The PDK used here is IHP SG13G2 with a modified .lib file: the timing, capacitance and power values were changed, while the .lef, .gds and wire RC files are unchanged. All results below are for the modified .lib, and differ from what the original PDK gives.

[src/rtl/openfire_prefetch_pkg.sv]
// openfire_prefetch_pkg: shared constants for the instruction prefetch unit
package openfire_prefetch_pkg;
  localparam int A_SPACE = 16;
  localparam logic [31:0] NOP_INSTR = 32'h8000_0000;
endpackage

[src/rtl/openfire_prefetch_fifo.sv]
// openfire_prefetch_fifo: synchronous FIFO with clear and asynchronous-read head
module openfire_prefetch_fifo #(
  parameter int W = 32,
  parameter int DEPTH = 4,
  localparam int AW = $clog2(DEPTH)
) (
  input  logic          clock,
  input  logic          reset,
  input  logic          push,
  input  logic          pop,
  input  logic          clear,
  input  logic [W-1:0]  din,
  output logic [W-1:0]  head,
  output logic [AW:0]   count
);
  logic [W-1:0]  mem_q [DEPTH];
  logic [AW-1:0] rd_q, rd_d, wr_q, wr_d;
  logic [AW:0]   cnt_q, cnt_d;
  // pointer and occupancy update; clear realigns the read pointer onto the write pointer
  always_comb begin
    rd_d  = clear ? wr_q : rd_q + AW'(pop);
    wr_d  = clear ? wr_q : wr_q + AW'(push);
    cnt_d = clear ? '0 : cnt_q + (AW+1)'(push) - (AW+1)'(pop);
  end
  // pointer and count registers
  always_ff @(posedge clock) begin
    if (reset) begin
      rd_q  <= '0;
      wr_q  <= '0;
      cnt_q <= '0;
    end else begin
      rd_q  <= rd_d;
      wr_q  <= wr_d;
      cnt_q <= cnt_d;
    end
  end
  // storage needs no reset: only counted entries are ever presented as valid
  always_ff @(posedge clock) begin
    if (push && !clear) mem_q[wr_q] <= din;
  end
  assign head  = mem_q[rd_q];
  assign count = cnt_q;
endmodule

[src/rtl/openfire_prefetch.sv]
// openfire_prefetch: sequential instruction prefetch with flush redirect feeding DECODE
module openfire_prefetch
  import openfire_prefetch_pkg::*;
#(
  parameter int DEPTH = 4,
  parameter int PC_W = A_SPACE + 2
) (
  input  logic            clock,
  input  logic            reset,
  input  logic            stall,
  input  logic            flush,
  input  logic [PC_W-1:0] branch_target,
  output logic            imem_req,
  output logic [PC_W-1:0] imem_addr,
  input  logic            imem_ack,
  input  logic [31:0]     imem_data,
  output logic [31:0]     instruction,
  output logic [PC_W-1:0] pc_decode,
  output logic            fetch_empty
);
  localparam int CW = $clog2(DEPTH) + 1;
  logic            pending_q, pending_d, discard_q, discard_d;
  logic [PC_W-1:0] addr_q, addr_d, fetch_pc_q, fetch_pc_d, last_pc_q, last_pc_d;
  logic [PC_W-1:0] target, head_pc;
  logic [31:0]     head_word;
  logic [PC_W+31:0] head;
  logic [CW-1:0]   count;
  logic            flush_v, ack_v, issue, push, pop;
  // request/discard control; a flush overrides any ack or pop in the same cycle
  always_comb begin
    flush_v    = flush & ~stall;
    ack_v      = imem_ack & pending_q;
    target     = branch_target & ~PC_W'(3);
    issue      = ~pending_q & (flush_v | (count < CW'(DEPTH)));
    push       = ack_v & ~discard_q & ~flush_v;
    pop        = ~stall & ~flush_v & (count != '0);
    pending_d  = issue | (pending_q & ~ack_v);
    addr_d     = issue ? (flush_v ? target : fetch_pc_q) : addr_q;
    fetch_pc_d = flush_v ? target : push ? fetch_pc_q + PC_W'(4) : fetch_pc_q;
    discard_d  = (flush_v ? pending_q : discard_q) & ~ack_v;
    last_pc_d  = pop ? head_pc : last_pc_q;
  end
  // request, address and pc registers
  always_ff @(posedge clock) begin
    if (reset) begin
      pending_q  <= 1'b0;
      discard_q  <= 1'b0;
      addr_q     <= '0;
      fetch_pc_q <= '0;
      last_pc_q  <= '0;
    end else begin
      pending_q  <= pending_d;
      discard_q  <= discard_d;
      addr_q     <= addr_d;
      fetch_pc_q <= fetch_pc_d;
      last_pc_q  <= last_pc_d;
    end
  end
  openfire_prefetch_fifo #(.W(PC_W + 32), .DEPTH(DEPTH)) u_fifo (
    .clock (clock),
    .reset (reset),
    .push  (push),
    .pop   (pop),
    .clear (flush_v),
    .din   ({addr_q, imem_data}),
    .head  (head),
    .count (count)
  );
  assign head_pc     = head[PC_W+31:32];
  assign head_word   = head[31:0];
  assign imem_req    = pending_q;
  assign imem_addr   = addr_q;
  assign fetch_empty = (count == '0);
  assign instruction = fetch_empty ? NOP_INSTR : head_word;
  assign pc_decode   = fetch_empty ? last_pc_q : head_pc;
endmodule
[config.mk]
export PLATFORM = ihp-sg13g2
export DESIGN_NAME = openfire_prefetch
export DESIGN_NICKNAME = d
export VERILOG_FILES = /design/src/rtl/openfire_prefetch_pkg.sv /design/src/rtl/openfire_prefetch_fifo.sv /design/src/rtl/openfire_prefetch.sv
export SDC_FILE = /design/constraint.sdc
export NUM_CORES = 1
export LEC_CHECK = 0
export BUFFER_PORTS_ARGS = -buffer_cell sg13g2_buf_2
export CAP_MARGIN = 15
export CORE_ASPECT_RATIO = 1.25
export CORE_MARGIN = 35
export CORE_UTILIZATION = 54
export CTS_BUF_LIST = sg13g2_buf_4
export CTS_CLUSTER_SIZE = 6
export DETAILED_ROUTE_END_ITERATION = 10
export HOLD_SLACK_MARGIN = 0.1
export LIB_FILES = /design/modified/sg13g2_stdcell_typ_1p20V_25C.lib
export PLACE_DENSITY = 0.84
export SYNTH_ARGS = -nofsm -noshare
export SYNTH_HDL_FRONTEND = slang
export SYNTH_SLANG_ARGS = --single-unit
[constraint.sdc]
create_clock -name clock -period 1.7 [get_ports clock]
set_clock_uncertainty 0.05 [all_clocks]
set_input_delay 0.085 -clock clock [delete_from_list [all_inputs] [get_ports clock]]
set_output_delay 0.085 -clock clock [all_outputs]
set_load 0.1 [all_outputs]
[ihp-sg13g2_excerpts/config.mk]
# From ihp-sg13g2/config.mk (excerpt)
# The design's config.mk overrides what is set with ?=.
export DONT_USE_CELLS += \
sg13g2_lgcp_1 \
sg13g2_sighold \
sg13g2_slgcp_1 \
sg13g2_dfrbp_2
export MIN_ROUTING_LAYER    ?= Metal2
export MAX_ROUTING_LAYER    ?= Metal5
[ihp-sg13g2_excerpts/tech.lef]
# From ihp-sg13g2/lef/sg13g2_tech.lef (excerpt)
LAYER Metal1
  TYPE ROUTING ;
  DIRECTION HORIZONTAL ;
  PITCH 0.42 ;
  WIDTH 0.16 ;
END Metal1
LAYER Metal2
  TYPE ROUTING ;
  DIRECTION VERTICAL ;
  PITCH 0.48 ;
  WIDTH 0.20 ;
END Metal2
LAYER Metal3
  TYPE ROUTING ;
  DIRECTION HORIZONTAL ;
  PITCH 0.42 ;
  WIDTH 0.20 ;
END Metal3
LAYER Metal4
  TYPE ROUTING ;
  DIRECTION VERTICAL ;
  PITCH 0.48 ;
  WIDTH 0.20 ;
END Metal4
LAYER Metal5
  TYPE ROUTING ;
  DIRECTION HORIZONTAL ;
  PITCH 0.42 ;
  WIDTH 0.20 ;
END Metal5
# From ihp-sg13g2/lef/sg13g2_stdcell.lef (excerpt)
SITE CoreSite
  CLASS CORE ;
  SIZE 0.48 BY 3.78 ;
END CoreSite
[ihp-sg13g2_excerpts/setRC.tcl]
# From ihp-sg13g2/setRC.tcl (excerpt)
# Resistance in kohm and capacitance in pF, per um of wire. Final timing uses extracted values instead.
set_layer_rc -layer Metal2 -resistance 2.53519E-03 -capacitance 1.69121E-04
set_layer_rc -layer Metal3 -resistance 1.54329E-03 -capacitance 1.82832E-04
set_layer_rc -layer Metal4 -resistance 6.31424E-04 -capacitance 1.66454E-04
set_layer_rc -layer Metal5 -resistance 6.84051E-04 -capacitance 8.57431E-05
set_wire_rc -signal -resistance 2.07259E-03 -capacitance 1.73072E-04
set_wire_rc -clock -resistance 2.48603E-03 -capacitance 1.44812E-04
[ihp-sg13g2_excerpts/modified/cells.lib]
/* Modified .lib (not the original IHP SG13G2 values) */
/* Excerpt of the modified library that the flow read. It holds, for a selection of cell families,
   the type with the most total area after synthesis of run 1. Some cells of the worst setup path
   after synthesis of run 1 are included. Delay tables are given for some arcs of that path, cut to
   the rows and columns near its slews and loads. Where several tables fit an arc's edges, the
   slowest sets its delay; tables that set no delay on this path are left out. The other tables are
   samples, cut to their first index points. Other cells, attributes and tables are omitted. */
/* /design/modified/sg13g2_stdcell_typ_1p20V_25C.lib (modified) */
library (sg13g2_stdcell_typ_1p20V_25C) {
  delay_model : table_lookup;
  capacitive_load_unit (1,pf);
  leakage_power_unit : "1pW";
  time_unit : "1ns";
  voltage_unit : "1V";
  nom_voltage : 1.2;
  power_lut_template (POWER_7x7ds1) {
    variable_1 : input_transition_time;
    variable_2 : total_output_net_capacitance;
  }
  lu_table_template (TIMING_DELAY_7x7ds1) {
    variable_1 : input_net_transition;
    variable_2 : total_output_net_capacitance;
  }
  power_lut_template (passive_POWER_7x1ds1) {
    variable_1 : input_transition_time;
  }
  cell (sg13g2_a21oi_1) {
    area : 9.072;
    cell_leakage_power : 70.9757;
    pin (Y) {
      direction : "output";
      function : "!((A1*A2)+B1)";
      timing () {
        related_pin : "A1";
        timing_sense : negative_unate;
        timing_type : combinational;
        cell_rise (TIMING_DELAY_7x7ds1) {
          index_1 ("0.0186, 0.0966");
          index_2 ("0.001, 0.0234, 0.039");
          values ( \
            "0.0797473, 0.303795, 0.456851", \
            "0.123501, 0.358975, 0.512752" \
          );
        }
      }
    }
    pin (A1) {
      direction : "input";
      capacitance : 0.0030742;
      rise_capacitance : 0.00304564;
      fall_capacitance : 0.00310276;
    }
    pin (A2) {
      direction : "input";
      capacitance : 0.00311048;
      rise_capacitance : 0.00315774;
      fall_capacitance : 0.00306322;
    }
    pin (B1) {
      direction : "input";
      capacitance : 0.00293586;
      rise_capacitance : 0.00300778;
      fall_capacitance : 0.00286395;
    }
  }
  cell (sg13g2_and2_1) {
    area : 9.072;
    cell_leakage_power : 161.004;
    pin (X) {
      direction : "output";
      function : "(A*B)";
      timing () {
        related_pin : "B";
        timing_sense : positive_unate;
        timing_type : combinational;
        cell_rise (TIMING_DELAY_7x7ds1) {
          index_1 ("0.0186, 0.0966, 0.174, 0.3294");
          index_2 ("0.001, 0.0234");
          values ( \
            "0.131808, 0.259855", \
            "0.189315, 0.31883", \
            "0.22852, 0.360263", \
            "0.285071, 0.421509" \
          );
        }
      }
    }
    pin (A) {
      direction : "input";
      capacitance : 0.0020849;
      rise_capacitance : 0.00208638;
      fall_capacitance : 0.00208341;
    }
    pin (B) {
      direction : "input";
      capacitance : 0.00207962;
      rise_capacitance : 0.00212339;
      fall_capacitance : 0.00203585;
    }
  }
  cell (sg13g2_buf_16) {
    area : 45.36;
    pin (X) {
      direction : "output";
      function : "A";
      timing () {
        related_pin : "A";
        timing_sense : positive_unate;
        timing_type : combinational;
        cell_rise (TIMING_DELAY_7x7ds1) {
          index_1 ("0.0186, 0.0966");
          index_2 ("0.001, 0.3744");
          values ( \
            "0.0867529, 0.20141", \
            "0.145095, 0.261603" \
          );
        }
      }
    }
    pin (A) {
      direction : "input";
      capacitance : 0.0148334;
      rise_capacitance : 0.0150821;
      fall_capacitance : 0.0145847;
    }
  }
  cell (sg13g2_buf_8) {
    area : 23.5872;
    cell_leakage_power : 581.86;
    pin (X) {
      direction : "output";
      function : "A";
      timing () {
        related_pin : "A";
        timing_sense : positive_unate;
        timing_type : combinational;
        cell_rise (TIMING_DELAY_7x7ds1) {
          index_1 ("0.0186, 0.0966, 0.174, 0.3294, 0.6408, 1.263, 2.5074");
          index_2 ("0.001, 0.1872");
          values ( \
            "0.0865991, 0.199502", \
            "0.145202, 0.259927", \
            "0.183328, 0.301097", \
            "0.238458, 0.363145", \
            "0.31447, 0.453969", \
            "0.417739, 0.584562", \
            "0.557138, 0.755605" \
          );
        }
      }
      internal_power () {
        related_pin : "A";
        rise_power (POWER_7x7ds1) {
          index_1 ("0.0186, 0.0966, 0.174");
          index_2 ("0.001, 0.1872");
          values ( \
            "0.0250961, 0.0279663", \
            "0.0246017, 0.0265878", \
            "0.0249106, 0.0261721" \
          );
        }
      }
    }
    pin (A) {
      direction : "input";
      capacitance : 0.00745223;
      rise_capacitance : 0.0075767;
      fall_capacitance : 0.00732777;
    }
  }
  cell (sg13g2_dfrbpq_1) {
    area : 48.9888;
    cell_leakage_power : 510.516;
    pin (Q) {
      direction : "output";
      function : "IQ";
      timing () {
        related_pin : "CLK";
        timing_sense : non_unate;
        timing_type : rising_edge;
        cell_rise (TIMING_DELAY_7x7ds1) {
          index_1 ("0.0186, 0.0966, 0.174");
          index_2 ("0.039, 0.0648, 0.108, 0.18");
          values ( \
            "0.437039, 0.555624, 0.752869, 1.08151", \
            "0.500171, 0.618166, 0.815541, 1.14439", \
            "0.542307, 0.660284, 0.857597, 1.18632" \
          );
        }
      }
    }
    pin (CLK) {
      direction : "input";
      capacitance : 0.00243732;
      rise_capacitance : 0.00261303;
      fall_capacitance : 0.00223232;
      internal_power () {
        rise_power (passive_POWER_7x1ds1) {
          index_1 ("0.0186, 0.0966, 0.174");
          values ( \
            "0.00927931, 0.00895482, 0.008977" \
          );
        }
      }
    }
    pin (D) {
      direction : "input";
      capacitance : 0.00124927;
      rise_capacitance : 0.00124039;
      fall_capacitance : 0.00125815;
    }
    pin (RESET_B) {
      direction : "input";
      capacitance : 0.00447626;
      rise_capacitance : 0.004485;
      fall_capacitance : 0.00446897;
    }
    ff (IQ,IQN) {
      clear : "RESET_B'";
      clocked_on : "CLK";
      next_state : "D";
    }
  }
  cell (sg13g2_inv_1) {
    area : 5.4432;
    cell_leakage_power : 74.3438;
    pin (Y) {
      direction : "output";
      function : "!(A)";
      timing () {
        related_pin : "A";
        timing_sense : negative_unate;
        timing_type : combinational;
        cell_rise (TIMING_DELAY_7x7ds1) {
          index_1 ("0.0186, 0.0966");
          index_2 ("0.001, 0.0234, 0.039");
          values ( \
            "0.0407181, 0.168096, 0.253711", \
            "0.0788701, 0.25221, 0.341237" \
          );
        }
      }
    }
    pin (A) {
      direction : "input";
      capacitance : 0.00200722;
      rise_capacitance : 0.00204344;
      fall_capacitance : 0.001971;
    }
  }
  cell (sg13g2_mux2_1) {
    area : 18.144;
    cell_leakage_power : 298.07;
    pin (X) {
      direction : "output";
      function : "(!S*A0)+(S*A1)";
      timing () {
        related_pin : "S";
        timing_sense : negative_unate;
        timing_type : combinational;
        when : "(A0 * !A1)";
        cell_fall (TIMING_DELAY_7x7ds1) {
          index_1 ("0.0186, 0.0966");
          index_2 ("0.001, 0.0234");
          values ( \
            "0.199594, 0.294745", \
            "0.247668, 0.342716" \
          );
        }
      }
      internal_power () {
        related_pin : "S";
        rise_power (POWER_7x7ds1) {
          index_1 ("0.0186, 0.0966, 0.174");
          index_2 ("0.001, 0.0234");
          values ( \
            "0.0058999, 0.00614729", \
            "0.00584053, 0.00607537", \
            "0.00582025, 0.00600907" \
          );
        }
      }
    }
    pin (A0) {
      direction : "input";
      capacitance : 0.00255811;
      rise_capacitance : 0.00259717;
      fall_capacitance : 0.00251903;
    }
    pin (A1) {
      direction : "input";
      capacitance : 0.00265384;
      rise_capacitance : 0.00269275;
      fall_capacitance : 0.00261493;
    }
    pin (S) {
      direction : "input";
      capacitance : 0.00464629;
      rise_capacitance : 0.00468886;
      fall_capacitance : 0.00460371;
    }
  }
  cell (sg13g2_nand2_1) {
    area : 7.2576;
    cell_leakage_power : 97.4947;
    pin (Y) {
      direction : "output";
      function : "!(A*B)";
    }
    pin (A) {
      direction : "input";
      capacitance : 0.00279935;
      rise_capacitance : 0.00283981;
      fall_capacitance : 0.00275889;
    }
    pin (B) {
      direction : "input";
      capacitance : 0.00288878;
      rise_capacitance : 0.00300315;
      fall_capacitance : 0.00277439;
    }
  }
  cell (sg13g2_nand3_1) {
    area : 9.072;
    pin (Y) {
      direction : "output";
      function : "!(A*B*C)";
      timing () {
        related_pin : "B";
        timing_sense : negative_unate;
        timing_type : combinational;
        cell_fall (TIMING_DELAY_7x7ds1) {
          index_1 ("0.0186, 0.0966");
          index_2 ("0.001, 0.0234, 0.039");
          values ( \
            "0.0767733, 0.271646, 0.405567", \
            "0.114193, 0.321214, 0.45581" \
          );
        }
      }
    }
    pin (A) {
      direction : "input";
      capacitance : 0.00279338;
      rise_capacitance : 0.00282827;
      fall_capacitance : 0.00275849;
    }
    pin (B) {
      direction : "input";
      capacitance : 0.00291921;
      rise_capacitance : 0.00302146;
      fall_capacitance : 0.00281695;
    }
    pin (C) {
      direction : "input";
      capacitance : 0.00288979;
      rise_capacitance : 0.00300724;
      fall_capacitance : 0.00277235;
    }
  }
  cell (sg13g2_nor2_1) {
    area : 7.2576;
    cell_leakage_power : 111.117;
    pin (Y) {
      direction : "output";
      function : "!(A+B)";
    }
    pin (A) {
      direction : "input";
      capacitance : 0.0026758;
      rise_capacitance : 0.00265072;
      fall_capacitance : 0.00270088;
    }
    pin (B) {
      direction : "input";
      capacitance : 0.00256877;
      rise_capacitance : 0.00263364;
      fall_capacitance : 0.0025039;
    }
  }
  cell (sg13g2_nor3_2) {
    area : 16.3296;
    pin (Y) {
      direction : "output";
      function : "!(A+B+C)";
      timing () {
        related_pin : "C";
        timing_sense : negative_unate;
        timing_type : combinational;
        cell_rise (TIMING_DELAY_7x7ds1) {
          index_1 ("0.0966, 0.174, 0.3294");
          index_2 ("0.001, 0.0468, 0.078");
          values ( \
            "0.0750896, 0.305466, 0.454452", \
            "0.0904944, 0.338524, 0.487448", \
            "0.111659, 0.402633, 0.556076" \
          );
        }
      }
    }
    pin (A) {
      direction : "input";
      capacitance : 0.00506853;
      rise_capacitance : 0.00501064;
      fall_capacitance : 0.00512641;
    }
    pin (B) {
      direction : "input";
      capacitance : 0.00506158;
      rise_capacitance : 0.00506013;
      fall_capacitance : 0.00506303;
    }
    pin (C) {
      direction : "input";
      capacitance : 0.00490323;
      rise_capacitance : 0.00505397;
      fall_capacitance : 0.00475248;
    }
  }
  cell (sg13g2_o21ai_1) {
    area : 9.072;
    cell_leakage_power : 108.91;
    pin (Y) {
      direction : "output";
      function : "!((A1+A2)*B1)";
      timing () {
        related_pin : "A1";
        timing_sense : negative_unate;
        timing_type : combinational;
        cell_rise (TIMING_DELAY_7x7ds1) {
          index_1 ("0.0186, 0.0966, 0.174");
          index_2 ("0.001, 0.0234");
          values ( \
            "0.100262, 0.33544", \
            "0.143022, 0.384048", \
            "0.170826, 0.425647" \
          );
        }
      }
    }
    pin (A1) {
      direction : "input";
      capacitance : 0.0034727;
      rise_capacitance : 0.00356811;
      fall_capacitance : 0.00337729;
    }
    pin (A2) {
      direction : "input";
      capacitance : 0.00344082;
      rise_capacitance : 0.00363337;
      fall_capacitance : 0.00324827;
    }
    pin (B1) {
      direction : "input";
      capacitance : 0.00330592;
      rise_capacitance : 0.00339861;
      fall_capacitance : 0.00321323;
    }
  }
  cell (sg13g2_or2_1) {
    area : 9.072;
    cell_leakage_power : 109.15;
    pin (X) {
      direction : "output";
      function : "(A+B)";
      timing () {
        related_pin : "A";
        timing_sense : positive_unate;
        timing_type : combinational;
        cell_rise (TIMING_DELAY_7x7ds1) {
          index_1 ("0.0186, 0.0966, 0.174");
          index_2 ("0.001, 0.0234");
          values ( \
            "0.0653854, 0.141916", \
            "0.108495, 0.185632", \
            "0.136297, 0.214442" \
          );
        }
      }
    }
    pin (A) {
      direction : "input";
      capacitance : 0.00199969;
      rise_capacitance : 0.00199203;
      fall_capacitance : 0.00200733;
    }
    pin (B) {
      direction : "input";
      capacitance : 0.00186067;
      rise_capacitance : 0.00190266;
      fall_capacitance : 0.00181867;
    }
  }
  cell (sg13g2_tiehi) {
    area : 7.2576;
    cell_leakage_power : 49.3562;
    pin (L_HI) {
      direction : "output";
      function : "1";
    }
  }
  cell (sg13g2_xnor2_1) {
    area : 14.5152;
    cell_leakage_power : 183.081;
    pin (Y) {
      direction : "output";
      function : "!(A^B)";
      timing () {
        related_pin : "A";
        timing_sense : non_unate;
        timing_type : combinational;
        cell_rise (TIMING_DELAY_7x7ds1) {
          index_1 ("0.0186, 0.0966, 0.174");
          index_2 ("0.001, 0.0234");
          values ( \
            "0.0614676, 0.210649", \
            "0.0925897, 0.246999", \
            "0.111923, 0.278395" \
          );
        }
      }
    }
    pin (A) {
      direction : "input";
      capacitance : 0.00393525;
      rise_capacitance : 0.00395849;
      fall_capacitance : 0.00391202;
    }
    pin (B) {
      direction : "input";
      capacitance : 0.00356182;
      rise_capacitance : 0.00357673;
      fall_capacitance : 0.00354691;
    }
  }
}
The following results are with the modified .lib, not the original.
* Yosys cells after proc, flatten, opt, wreduce, memory -nomap -nowiden
Memory sizes are Yosys's and may differ from the RTL's. A register that Yosys moved wholly into a read port is not among the register bits.
Index checks and enable logic that the tools add are counted.
** Word-level totals
- Bits in registers :: 63
- Memories :: 1
- RAM bits :: 200
- Logic and storage cells :: 48
- Input port bits :: 55
- Output and inout bits :: 70
** Memories
- u_fifo.mem_q :: words 4, bits a word 50, read ports 1, clocked after Yosys merged registers in 1, write ports 1, RTL line openfire_prefetch_fifo.sv:16 : logic [W-1:0] mem_q [DEPTH];
** Operators by class
- Reduce and logical (&&, ||, !) cells :: 6
- $lt $le $gt $ge :: 1
- $add $sub $neg :: 5
- Bitwise gates (word level) :: 16
- Mux-type cells :: 10
** Operators with widths (number)
- 2-to-1 mux 18 bit :: 4
- 2-to-1 mux 32 bit :: 1
- adder 18 x 3 -> 18 bit, second input constant :: 1
- bitwise AND 1 bit :: 9
- NOT 1 bit :: 5
- adder 2 x 1 -> 2 bit :: 2
- 2-to-1 mux 2 bit :: 2
- adder 3 x 1 -> 3 bit :: 1
- logical NOT 3 bit :: 1
- < comparator 3 bit, second input constant :: 1
- 2-to-1 mux 1 bit :: 3
- nonzero test 3 bit :: 1
- subtractor 3 x 1 -> 3 bit :: 1
- OR 1 bit :: 2
- nonzero test 2 bit :: 1
- OR reduction 2 bit :: 1
- logical AND 1 bit :: 1
- logical NOT 1 bit :: 1

* Logic depth before layout (Yosys ltp)
Gate-level depths: netlist of run 1.
- Word-level depth :: 8
- Mapped depth :: 8
- Mapped depth without buffers :: 5

* Modules after synthesis
A second synthesis of run 1 with hierarchy kept.
** Second synthesis, totals
- Cells, all modules :: 888
- Area total of the unflattened synthesis :: 22516.7 um^2
** By module, submodules not included
- openfire_prefetch_fifo :: cells an instance 533, times used 1, area an instance 17064.4 um^2, seq. area each 10140.7 um^2
- openfire_prefetch :: cells an instance 355, times used 1, area an instance 5452.3 um^2, seq. area each 2547.4 um^2

* Worst setup path before layout of run 1
Ideal clock, no wire load.
- Path kind :: register to register
- From :: register pending_q (netlist: imem_req)
- To :: memory u_fifo.mem_q[3][34] (netlist name)
- Arrival :: 2191 ps
- Cell stages (with the launch flop) :: 9
- Setup slack :: -769 ps
- Path buffers :: 4
- Cell sequence :: dfrbpq_1 > buf_8 > nand3_1 > nor3_2 > and2_1 > buf_8 > buf_16 > buf_16 > mux2_1
** Between the ends
- Longest elaborated chain between the ends :: 6
** Ends and longest elaborated chain
- start, declared :: RTL line openfire_prefetch.sv:22 : logic pending_q, pending_d, discard_q, discard_d;
- start signal, assigned :: RTL line openfire_prefetch.sv:52 : pending_q <= pending_d;
- bitwise AND 1 bit :: RTL line openfire_prefetch.sv:32 : ack_v = imem_ack & pending_q;
- bitwise AND 1 bit (2 in a row) :: RTL line openfire_prefetch.sv:35 : push = ack_v & ~discard_q & ~flush_v;
- logical AND 1 bit :: RTL line openfire_prefetch_fifo.sv:39 : if (push && !clear) mem_q[wr_q] <= din;
- 2-to-1 mux 1 bit :: RTL line openfire_prefetch_fifo.sv:39
- 2-to-1 mux 1 bit (implied by the code) :: RTL line openfire_prefetch_fifo.sv:39
- end, declared :: RTL line openfire_prefetch_fifo.sv:16
Every way passes these cells.

* Use of the excerpt's cells after synthesis of run 1
** Instances and area
- dfrbpq_1 :: number 249, area 12198.2 um^2
- mux2_1 :: number 222, area 4028.0 um^2
- buf_8 :: number 21, area 495.3 um^2
- nand2_1 :: number 51, area 370.1 um^2
- a21oi_1 :: number 39, area 353.8 um^2
- and2_1 :: number 34, area 308.4 um^2
- buf_16 :: number 6, area 272.2 um^2
- nor2_1 :: number 36, area 261.3 um^2
- o21ai_1 :: number 17, area 154.2 um^2
- xnor2_1 :: number 10, area 145.2 um^2
- nand3_1 :: number 9, area 81.6 um^2
- inv_1 :: number 13, area 70.8 um^2
- nor3_2 :: number 2, area 32.7 um^2
- or2_1 :: number 3, area 27.2 um^2
- tiehi :: number 1, area 7.3 um^2
- other types (24) :: number 169, area 3099.0 um^2
- all cells :: number 882, area 21905.3 um^2

* Slew, load and delay along the worst setup path after synthesis of run 1
Ideal clock, no wire load.
** Start of the path
- Path kind :: register to register
- Clock arrival at the launching flip-flop :: 0.0000 ns
** Arcs
- dfrbpq_1 :: timing arc CLK to Q, transitions rise to rise, slew at the input 0.0000 ns, fanout 2, load 0.1076 pF, cell delay 0.7360 ns, arrival at the output 0.7360 ns
- buf_8 :: timing arc A to X, transitions rise to rise, slew at the input 0.7269 ns, fanout 6, load 0.0168 pF, cell delay 0.3410 ns, arrival at the output 1.0770 ns
- nand3_1 :: timing arc B to Y, transitions rise to fall, slew at the input 0.0795 ns, fanout 1, load 0.0048 pF, cell delay 0.1402 ns, arrival at the output 1.2172 ns
- nor3_2 :: timing arc C to Y, transitions fall to rise, slew at the input 0.1213 ns, fanout 3, load 0.0078 pF, cell delay 0.1152 ns, arrival at the output 1.3324 ns
- and2_1 :: timing arc B to X, transitions rise to rise, slew at the input 0.1077 ns, fanout 1, load 0.0076 pF, cell delay 0.2330 ns, arrival at the output 1.5654 ns
- buf_8 :: timing arc A to X, transitions rise to rise, slew at the input 0.0878 ns, fanout 3, load 0.0302 pF, cell delay 0.1566 ns, arrival at the output 1.7220 ns
- buf_16 :: timing arc A to X, transitions rise to rise, slew at the input 0.0488 ns, fanout 10, load 0.0677 pF, cell delay 0.1300 ns, arrival at the output 1.8520 ns
- buf_16 :: timing arc A to X, transitions rise to rise, slew at the input 0.0495 ns, fanout 10, load 0.0469 pF, cell delay 0.1240 ns, arrival at the output 1.9760 ns
- mux2_1 :: timing arc S to X, transitions rise to fall, slew at the input 0.0418 ns, fanout 1, load 0.0013 pF, cell delay 0.2150 ns, arrival at the output 2.1909 ns
** End of the path
- Arrival :: 2.1909 ns
- Required time :: 1.4220 ns
- Setup slack :: -0.7690 ns

The following results are with the modified .lib, not the original.
==> results of run 1 <==
logic make-up (layout without fill, tap and decap cells):
group / count (synthesis) / count (layout)
flops: 249 / 249
compound gates: 63 / 63
simple gates: 194 / 194
buf+inv: 93 / 479
other cells: 2 / 253
xor+xnor: 11 / 11
mux: 270 / 270
metrics by stage:
stage | hold slack [ns] | area (µm²) | setup WS, ns | power [W]
6_report | 0.285 | 31500 | -0.657 | 0.0119
5_1_grt | 0.206 | 31500 | -0.813 | 0.0123
4_1_cts | 0.228 | 30400 | -0.670 | 0.0116
3_5_place_dp | 0.337 | 25000 | -0.388 | 0.00922
3_3_place_gp | 0.347 | 25000 | -0.309 | 0.00916
2_1_floorplan | 0.237 | 24100 | -0.461 | 0.00882
critical path: stages, from the launching register on:
cell and delay [ns]:
dfrbpq_2 0.38, buf_8 0.19, buf_16 0.14, mux4_1 0.36
mux2_2 0.30, buf_16 0.20
synth_stat cells (13+ instances only):
cell      number
o21ai_1       17
buf_2         19
a21oi_1       39
dfrbpq_1     249
buf_8         21
nor2_1        36
and2_1        34
inv_1         13
nor3_1        28
mux2_1       222
nand2_1       51
mux4_1        48
buf_1         23
layer usage:
layer   vias up  GRT usage, %
Metal1     4422             -
Metal5        -             0
Metal4        0        0.0764
Metal2     4338          23.3
Metal3      341          11.9
cells in the final DEF (no fill, tap or decap), types with 14 or more instances in the layout:
cell type      netlist  layout
dfrbpq_1           249     242
buf_2               19      84
mux2_1             222     206
buf_4               10      64
mux4_1              48      48
and2_2               0      34
nor3_1              28      18
o21ai_1             17      17
nor2_1              36      34
nand2_2              1      20
a21oi_2              0      25
dlygate4sd3_1        0      54
buf_8               21      82
mux2_2               0      16
nand2_1             51      32
tiehi                1     249
inv_1               13      25
buf_1               23      92
a21oi_1             39      14
buf_16               6      72
worst max path at each step:
stage / from / end / slack [ns] / cells past startpoint
global route: u_fifo.rd_q[0] / pc_decode[9] / -0.81 / 5
floorplan: imem_req / u_fifo.mem_q[3][34] / -0.46 / 8
CTS: u_fifo.rd_q[0] / pc_decode[2] / -0.67 / 5
detailed placement: u_fifo.rd_q[0] / pc_decode[6] / -0.39 / 5
finish: u_fifo.rd_q[0] / pc_decode[9] / -0.66 / 5
global placement: u_fifo.rd_q[0] / pc_decode[6] / -0.31 / 5
where the power goes:
part	total, W	internal [W]	switching (W)
logic	0.00200	0.000908	0.00109
clock network	0.00225	0.000856	0.00139
registers	0.00766	0.00736	0.000303
total	0.0119	0.00912	0.00278
layout make-up:
class	instances	share of cell area (%)
Tie cell	253	5.83
Timing Repair Buffer	391	24.2
Clock inverter	17	0.317
Inverter	14	0.340
Sequential cell	249	38.8
Clock buffer	57	2.63
Multi-Input combinational cell	538	27.9
state kept, by name, indices dropped and copies added, names as in the netlist:
signal,cells
u_fifo.rd_q,2
last_pc_q,16
fetch_pc_q,16
u_fifo.wr_q,2
imem_addr,16
u_fifo.count,3
imem_req,1
discard_q,1
u_fifo.mem_q,192
what timing repair did:
| action | CTS | global route |
|---|---|---|
| pin swaps | 39 | 26 |
| hold buffers | 54 | 0 |
| hold endpoints to repair | 171 | 0 |
| endpoints found under the setup margin | 283 | 311 |
| resized for setup | 379 | 112 |
| setup buffers | 28 | 29 |
==> summary.txt, run 1 <==
Status = complete, but fails checks
Failing checks = setup timing
Vias post-DR = 9101
Proportion of layout cells with a drive suffix above 1 = 28.8%
Yosys cell types = 39
Die width = 250 µm
Final Hold Vio Count = 0
Synthesis Warnings = 1
Yosys top cell by area = dfrbpq_1
Hold Path End = u_fifo.wr_q[1]
Post-DP HPWL = 31600 µm
DRC Markers = 0
Max-fanout violation count = 0
WL final = 52500 µm
Synth Instances = 882
DR WL/cell = 34.5 µm
Worst skew pair latency = 0.65 ns
Initial antenna violation count = 0
Max_cap viols = 0
Num CTS Buffers = 54
Tot GR Track Use = 8.53%
IO buf count = 118
Xor and xnor area share after synthesis = 0.729%
Compound-Gate Fraction of Synth Area = 2.73%
Clk sinks = 249
Placer's final routability congestion estimate = 0.517
Startpoint class of the critical path = register
Area fraction of the dominant cell type after synthesis = 55.7%
Layout fillers = 1225
Max-slew violation count = 0
Setup slack, reg-to-reg = -0.39 ns
Final worst slack = -0.657 ns
Worst r2r src = discard_q
Worst hold-check path type = in2reg
Required time of the worst setup path = 1.56 ns
Total Nets Final = 1556
Synthesized cell area = 0.0219 mm²
Full die area = 0.0738 mm²
Largest family of logic cells by synthesized area = multiplexers
Hold path cells = 3
First-pass GRT wire length = 71900 µm
F_max = 424 MHz
Core Area = 0.0395 mm²
Fin cells = 1519
Clock Root Buffer = buf_4
Area share of and/or/nand/nor cells after synthesis = 7.98%
Register area = 0.0122 mm²
CP endpoint kind = output port
Cells after DPL = 1345
DR WL Metal4 = 2440 µm
Multiplexer share of the synthesized area = 26.7%
Worst VDD drop = 4.62 mV
Metal3 WL = 20200 µm
TNS Setup = -91.52 ns
Worst Reg-to-Reg Cells = 8
Post-layout util = 79.7%
Setup CP Type = reg2out
TritonCTS clock tree = built
Top FF cell, synth = dfrbpq_1
Setup violators final = 286
DR iter-0 viols = 635
Min-delay src = reset
Top-Level Pins = 125
Pwr Density = 378 mW/mm²
Relative slew slack = 83.1%
Largest net degree at the start of global routing = 9
Clock-pin slew on the worst setup and hold paths = 0.07 ns
Area delta synth->final = 43.7%
# diodes = 0
Clock Tree Buf Depth = 3
RSZ-0062 raised after global routing = true
Worst-path fanout max = 5
Initial Util = 55.5%
Uppermost layer routed = Metal4
Tmin final = 2.36 ns
Metal2 wire length = 29800 µm
Number of global-route vias before repair = 9325
Vias per cell = 5.99
Yosys reg bits = 249
Seq/Total Area, Yosys = 55.7%
Num rows = 58
Period utilisation layout = 139%
First-pass DRT Iterations = 5
GRT overflow = 0
ANT nets after route = 0
Syn_area_per_cell = 24.8 µm²
P_leak = 787 nW
Multi-input logic area = 0.00877 mm²
N_taps = 0
H-tree Lvls = 3
Die Y-Extent = 295 µm
Tightest Pin Transition = 0.425 ns
Reg-to-reg endpoint = u_fifo.mem_q[0][10]
Arrival time of the worst setup path = 2.22 ns
Synth area leaders = dfrbpq_1, mux2_1, mux4_1
Power figures use the tool's default switching activity.
==> run 2: changes to the inputs <==
--- a/config.mk
+++ b/config.mk
@@ -15,7 +15,7 @@
 export DETAILED_ROUTE_END_ITERATION = 10
 export HOLD_SLACK_MARGIN = 0.1
 export LIB_FILES = /design/modified/sg13g2_stdcell_typ_1p20V_25C.lib
-export PLACE_DENSITY = 0.84
+export PLACE_DENSITY = 0.81
 export SYNTH_ARGS = -nofsm -noshare
 export SYNTH_HDL_FRONTEND = slang
 export SYNTH_SLANG_ARGS = --single-unit
==> constraint.sdc (replaced) <==
create_clock -name clock -period 2.3 [get_ports clock]
set_clock_uncertainty 0.05 [all_clocks]
set_input_delay 0.115 -clock clock [delete_from_list [all_inputs] [get_ports clock]]
set_output_delay 0.115 -clock clock [all_outputs]
set_load 0.1 [all_outputs]
The following results are with the modified .lib, not the original.
==> run 2 against run 1 <==
The flow still finishes with violations (setup timing). Critical path type unchanged. Count of clock-buffer cells in the layout stayed put. Global-route usage fell by 1.4 points. Die area did not move. Flip-flop and latch count unchanged.
==> summary.txt, run 2 (synthesis results as in run 1) <==
Pwr Density = 306 mW/mm² (was 378 mW/mm²)
Period utilisation layout = 105%
Max reg flops = 192 (unchanged)
Startpoint class of the critical path = register (unchanged)
First-pass DRT Iterations = 4 (was 5)
Worst VDD drop = 3.72 mV (was 4.62 mV)
N_taps = 0 (unchanged)
Die width = 250 µm (unchanged)
F_max = 412 MHz
DR WL/cell = 28.1 µm (was 34.5 µm)
Num CTS Buffers = 54 (unchanged)
Initial Util = 55.5% (unchanged)
Layout fillers = 1649 (was 1225)
Arrival time of the worst setup path = 2.26 ns (was 2.22 ns)
Num rows = 58 (unchanged)
Largest net degree at the start of global routing = 9 (unchanged)
Total Nets Final = 1463 (was 1556)
Initial antenna violation count = 0 (unchanged)
Core Area = 0.0395 mm² (unchanged)
Top-Level Pins = 125 (unchanged)
GRT overflow = 0 (unchanged)
Metal3 WL = 16400 µm (was 20200 µm)
Max-fanout violation count = 0 (unchanged)
Clock Tree Buf Depth = 3 (unchanged)
Status = complete, but fails checks (unchanged)
P_leak = 866 nW (was 787 nW)
Metal2 wire length = 23100 µm (was 29800 µm)
Area delta synth->final = 25.8% (was 43.7%)
DR WL Metal4 = 556 µm (was 2440 µm)
Final Hold Vio Count = 0 (unchanged)
Die Y-Extent = 295 µm (unchanged)
Worst hold-check path type = in2reg (unchanged)
TNS Setup = -1.44 ns (was -91.52 ns)
DRC Markers = 0 (unchanged)
Tot GR Track Use = 7.12% (was 8.53%)
Vias per cell = 5.51 (was 5.99)
First-pass GRT wire length = 61000 µm (was 71900 µm)
# diodes = 0 (unchanged)
Largest reg by FF count = u_fifo.mem_q (unchanged)
DR iter-0 viols = 384 (was 635)
Max_cap viols = 0 (unchanged)
Commonest cells after routing, fill and taps aside = tiehi, dfrbpq_1, mux2_1, buf_2, buf_1 (was tiehi, dfrbpq_1, mux2_1, buf_1, buf_2)
Post-layout util = 69.8% (was 79.7%)
Multi-input logic area = 0.00836 mm² (was 0.00877 mm²)
Clock Root Buffer = buf_4 (unchanged)
Tmin final = 2.43 ns
Final worst slack = -0.126 ns (was -0.657 ns)
Required time of the worst setup path = 2.13 ns (was 1.56 ns)
Setup CP Type = reg2out (unchanged)
Clock-pin slew on the worst setup and hold paths = 0.07 ns (about the same)
Setup violators final = 36 (was 286)
H-tree Lvls = 3 (unchanged)
Number of global-route vias before repair = 8514 (was 9325)
WL final = 40100 µm (was 52500 µm)
TritonCTS clock tree = built (unchanged)
Failing checks = setup timing (unchanged)
Post-DP HPWL = 29600 µm (was 31600 µm)
Max-slew violation count = 0 (unchanged)
Register area = 0.0122 mm² (about the same)
Tightest Pin Transition = 0.420 ns (was 0.425 ns)
Worst hold margin = 0.300 ns (was 0.285 ns)
Post-DP Area = 0.0243 mm² (was 0.0250 mm²)
Vias post-DR = 7859 (was 9101)
Fin cells = 1427 (was 1519)
Worst skew pair latency = 0.65 ns (about the same)
Full die area = 0.0738 mm² (unchanged)
Cells after DPL = 1274 (was 1345)
IO buf count = 118 (unchanged)
ANT nets after route = 0 (unchanged)
RSZ-0062 raised after global routing = true (unchanged)
Commonest non-fill, non-tap cell in the layout = tiehi (unchanged)
Placer's final routability congestion estimate = 0.513 (was 0.517)
CP endpoint kind = output port (unchanged)
Clk sinks = 249 (unchanged)
Final Cell Area = 0.0276 mm² (was 0.0315 mm²)
Relative slew slack = 83.3% (was 83.1%)
Worst-path fanout max = 5 (unchanged)
Proportion of layout cells with a drive suffix above 1 = 17.4% (was 28.8%)
==> run 2: changes by cell type in the layout (fill, tap and decap cells not counted), moves of 13 or more <==
cell,previous run,this run
mux2_2,16,0
a21oi_2,25,0
buf_16,72,7
buf_2,84,97
nand2_1,32,51
and2_2,34,0
a21oi_1,14,39
nand2_2,20,1
mux2_1,206,222
buf_8,82,62
and2_1,0,34
buf_1,92,74
==> run 2: final timing paths <==
kind | from | end | slack, ns | cells after the start
max | u_fifo.rd_q[0] | pc_decode[6] | -0.13 | 5
min reg2reg | u_fifo.mem_q[0][19] | u_fifo.mem_q[0][19] | 0.48 | 1
min | reset | u_fifo.wr_q[0] | 0.30 | 3
max reg2reg | imem_req | fetch_pc_q[14] | 0.12 | 7
==> run 2: routing by layer <==
layer | vias to the layer above | global-route usage [%] | share of wire, %
Metal5 | - | 0 | 0
Metal4 | 0 | 0.0822 | 1.4
Metal3 | 93 | 10.5 | 41
Metal2 | 3551 | 18.7 | 58
Metal1 | 4215 | - | -
==> run 2: critical path, cell delays in order (launching register included) <==
cell and delay [ns]:
dfrbpq_2 0.44, buf_1 0.22, buf_8 0.17, mux4_1 0.36
mux2_1 0.22, buf_8 0.20
==> run 2: cell type report <==
cell class / count / share of cell area (%)
Clock inverter: 18 / 0.375
Tie cell: 253 / 6.66
Inverter: 14 / 0.290
Timing Repair Buffer: 298 / 15.0
Sequential cell: 249 / 44.3
Clock buffer: 57 / 3.00
Multi-Input combinational cell: 538 / 30.4
==> run 2: repair_timing <==
item | 4_1_cts | 5_1_grt
hold endpoints to repair | 170 | 0
hold buffers | 53 | 0
gates resized for setup | 166 | 14
gates cloned | 0 | 0
endpoints found under the setup margin | 49 | 73
pin swaps | 5 | 11
setup buffers | 12 | 15
==> run 2: report_power, final <==
part | internal, W | total, W | switching [W]
Clock | 0.000633 | 0.00157 | 0.000939
Sequential | 0.00544 | 0.00563 | 0.000190
Combinational | 0.000536 | 0.00122 | 0.000685
==> run 2: per-stage QoR <==
step                worst slack [ns]  power [W]
finish                        -0.126    0.00843
global route                  -0.296    0.00876
CTS                           -0.167    0.00843
detailed placement            0.0987    0.00677
global placement               0.102    0.00673
floorplan                      0.139    0.00649
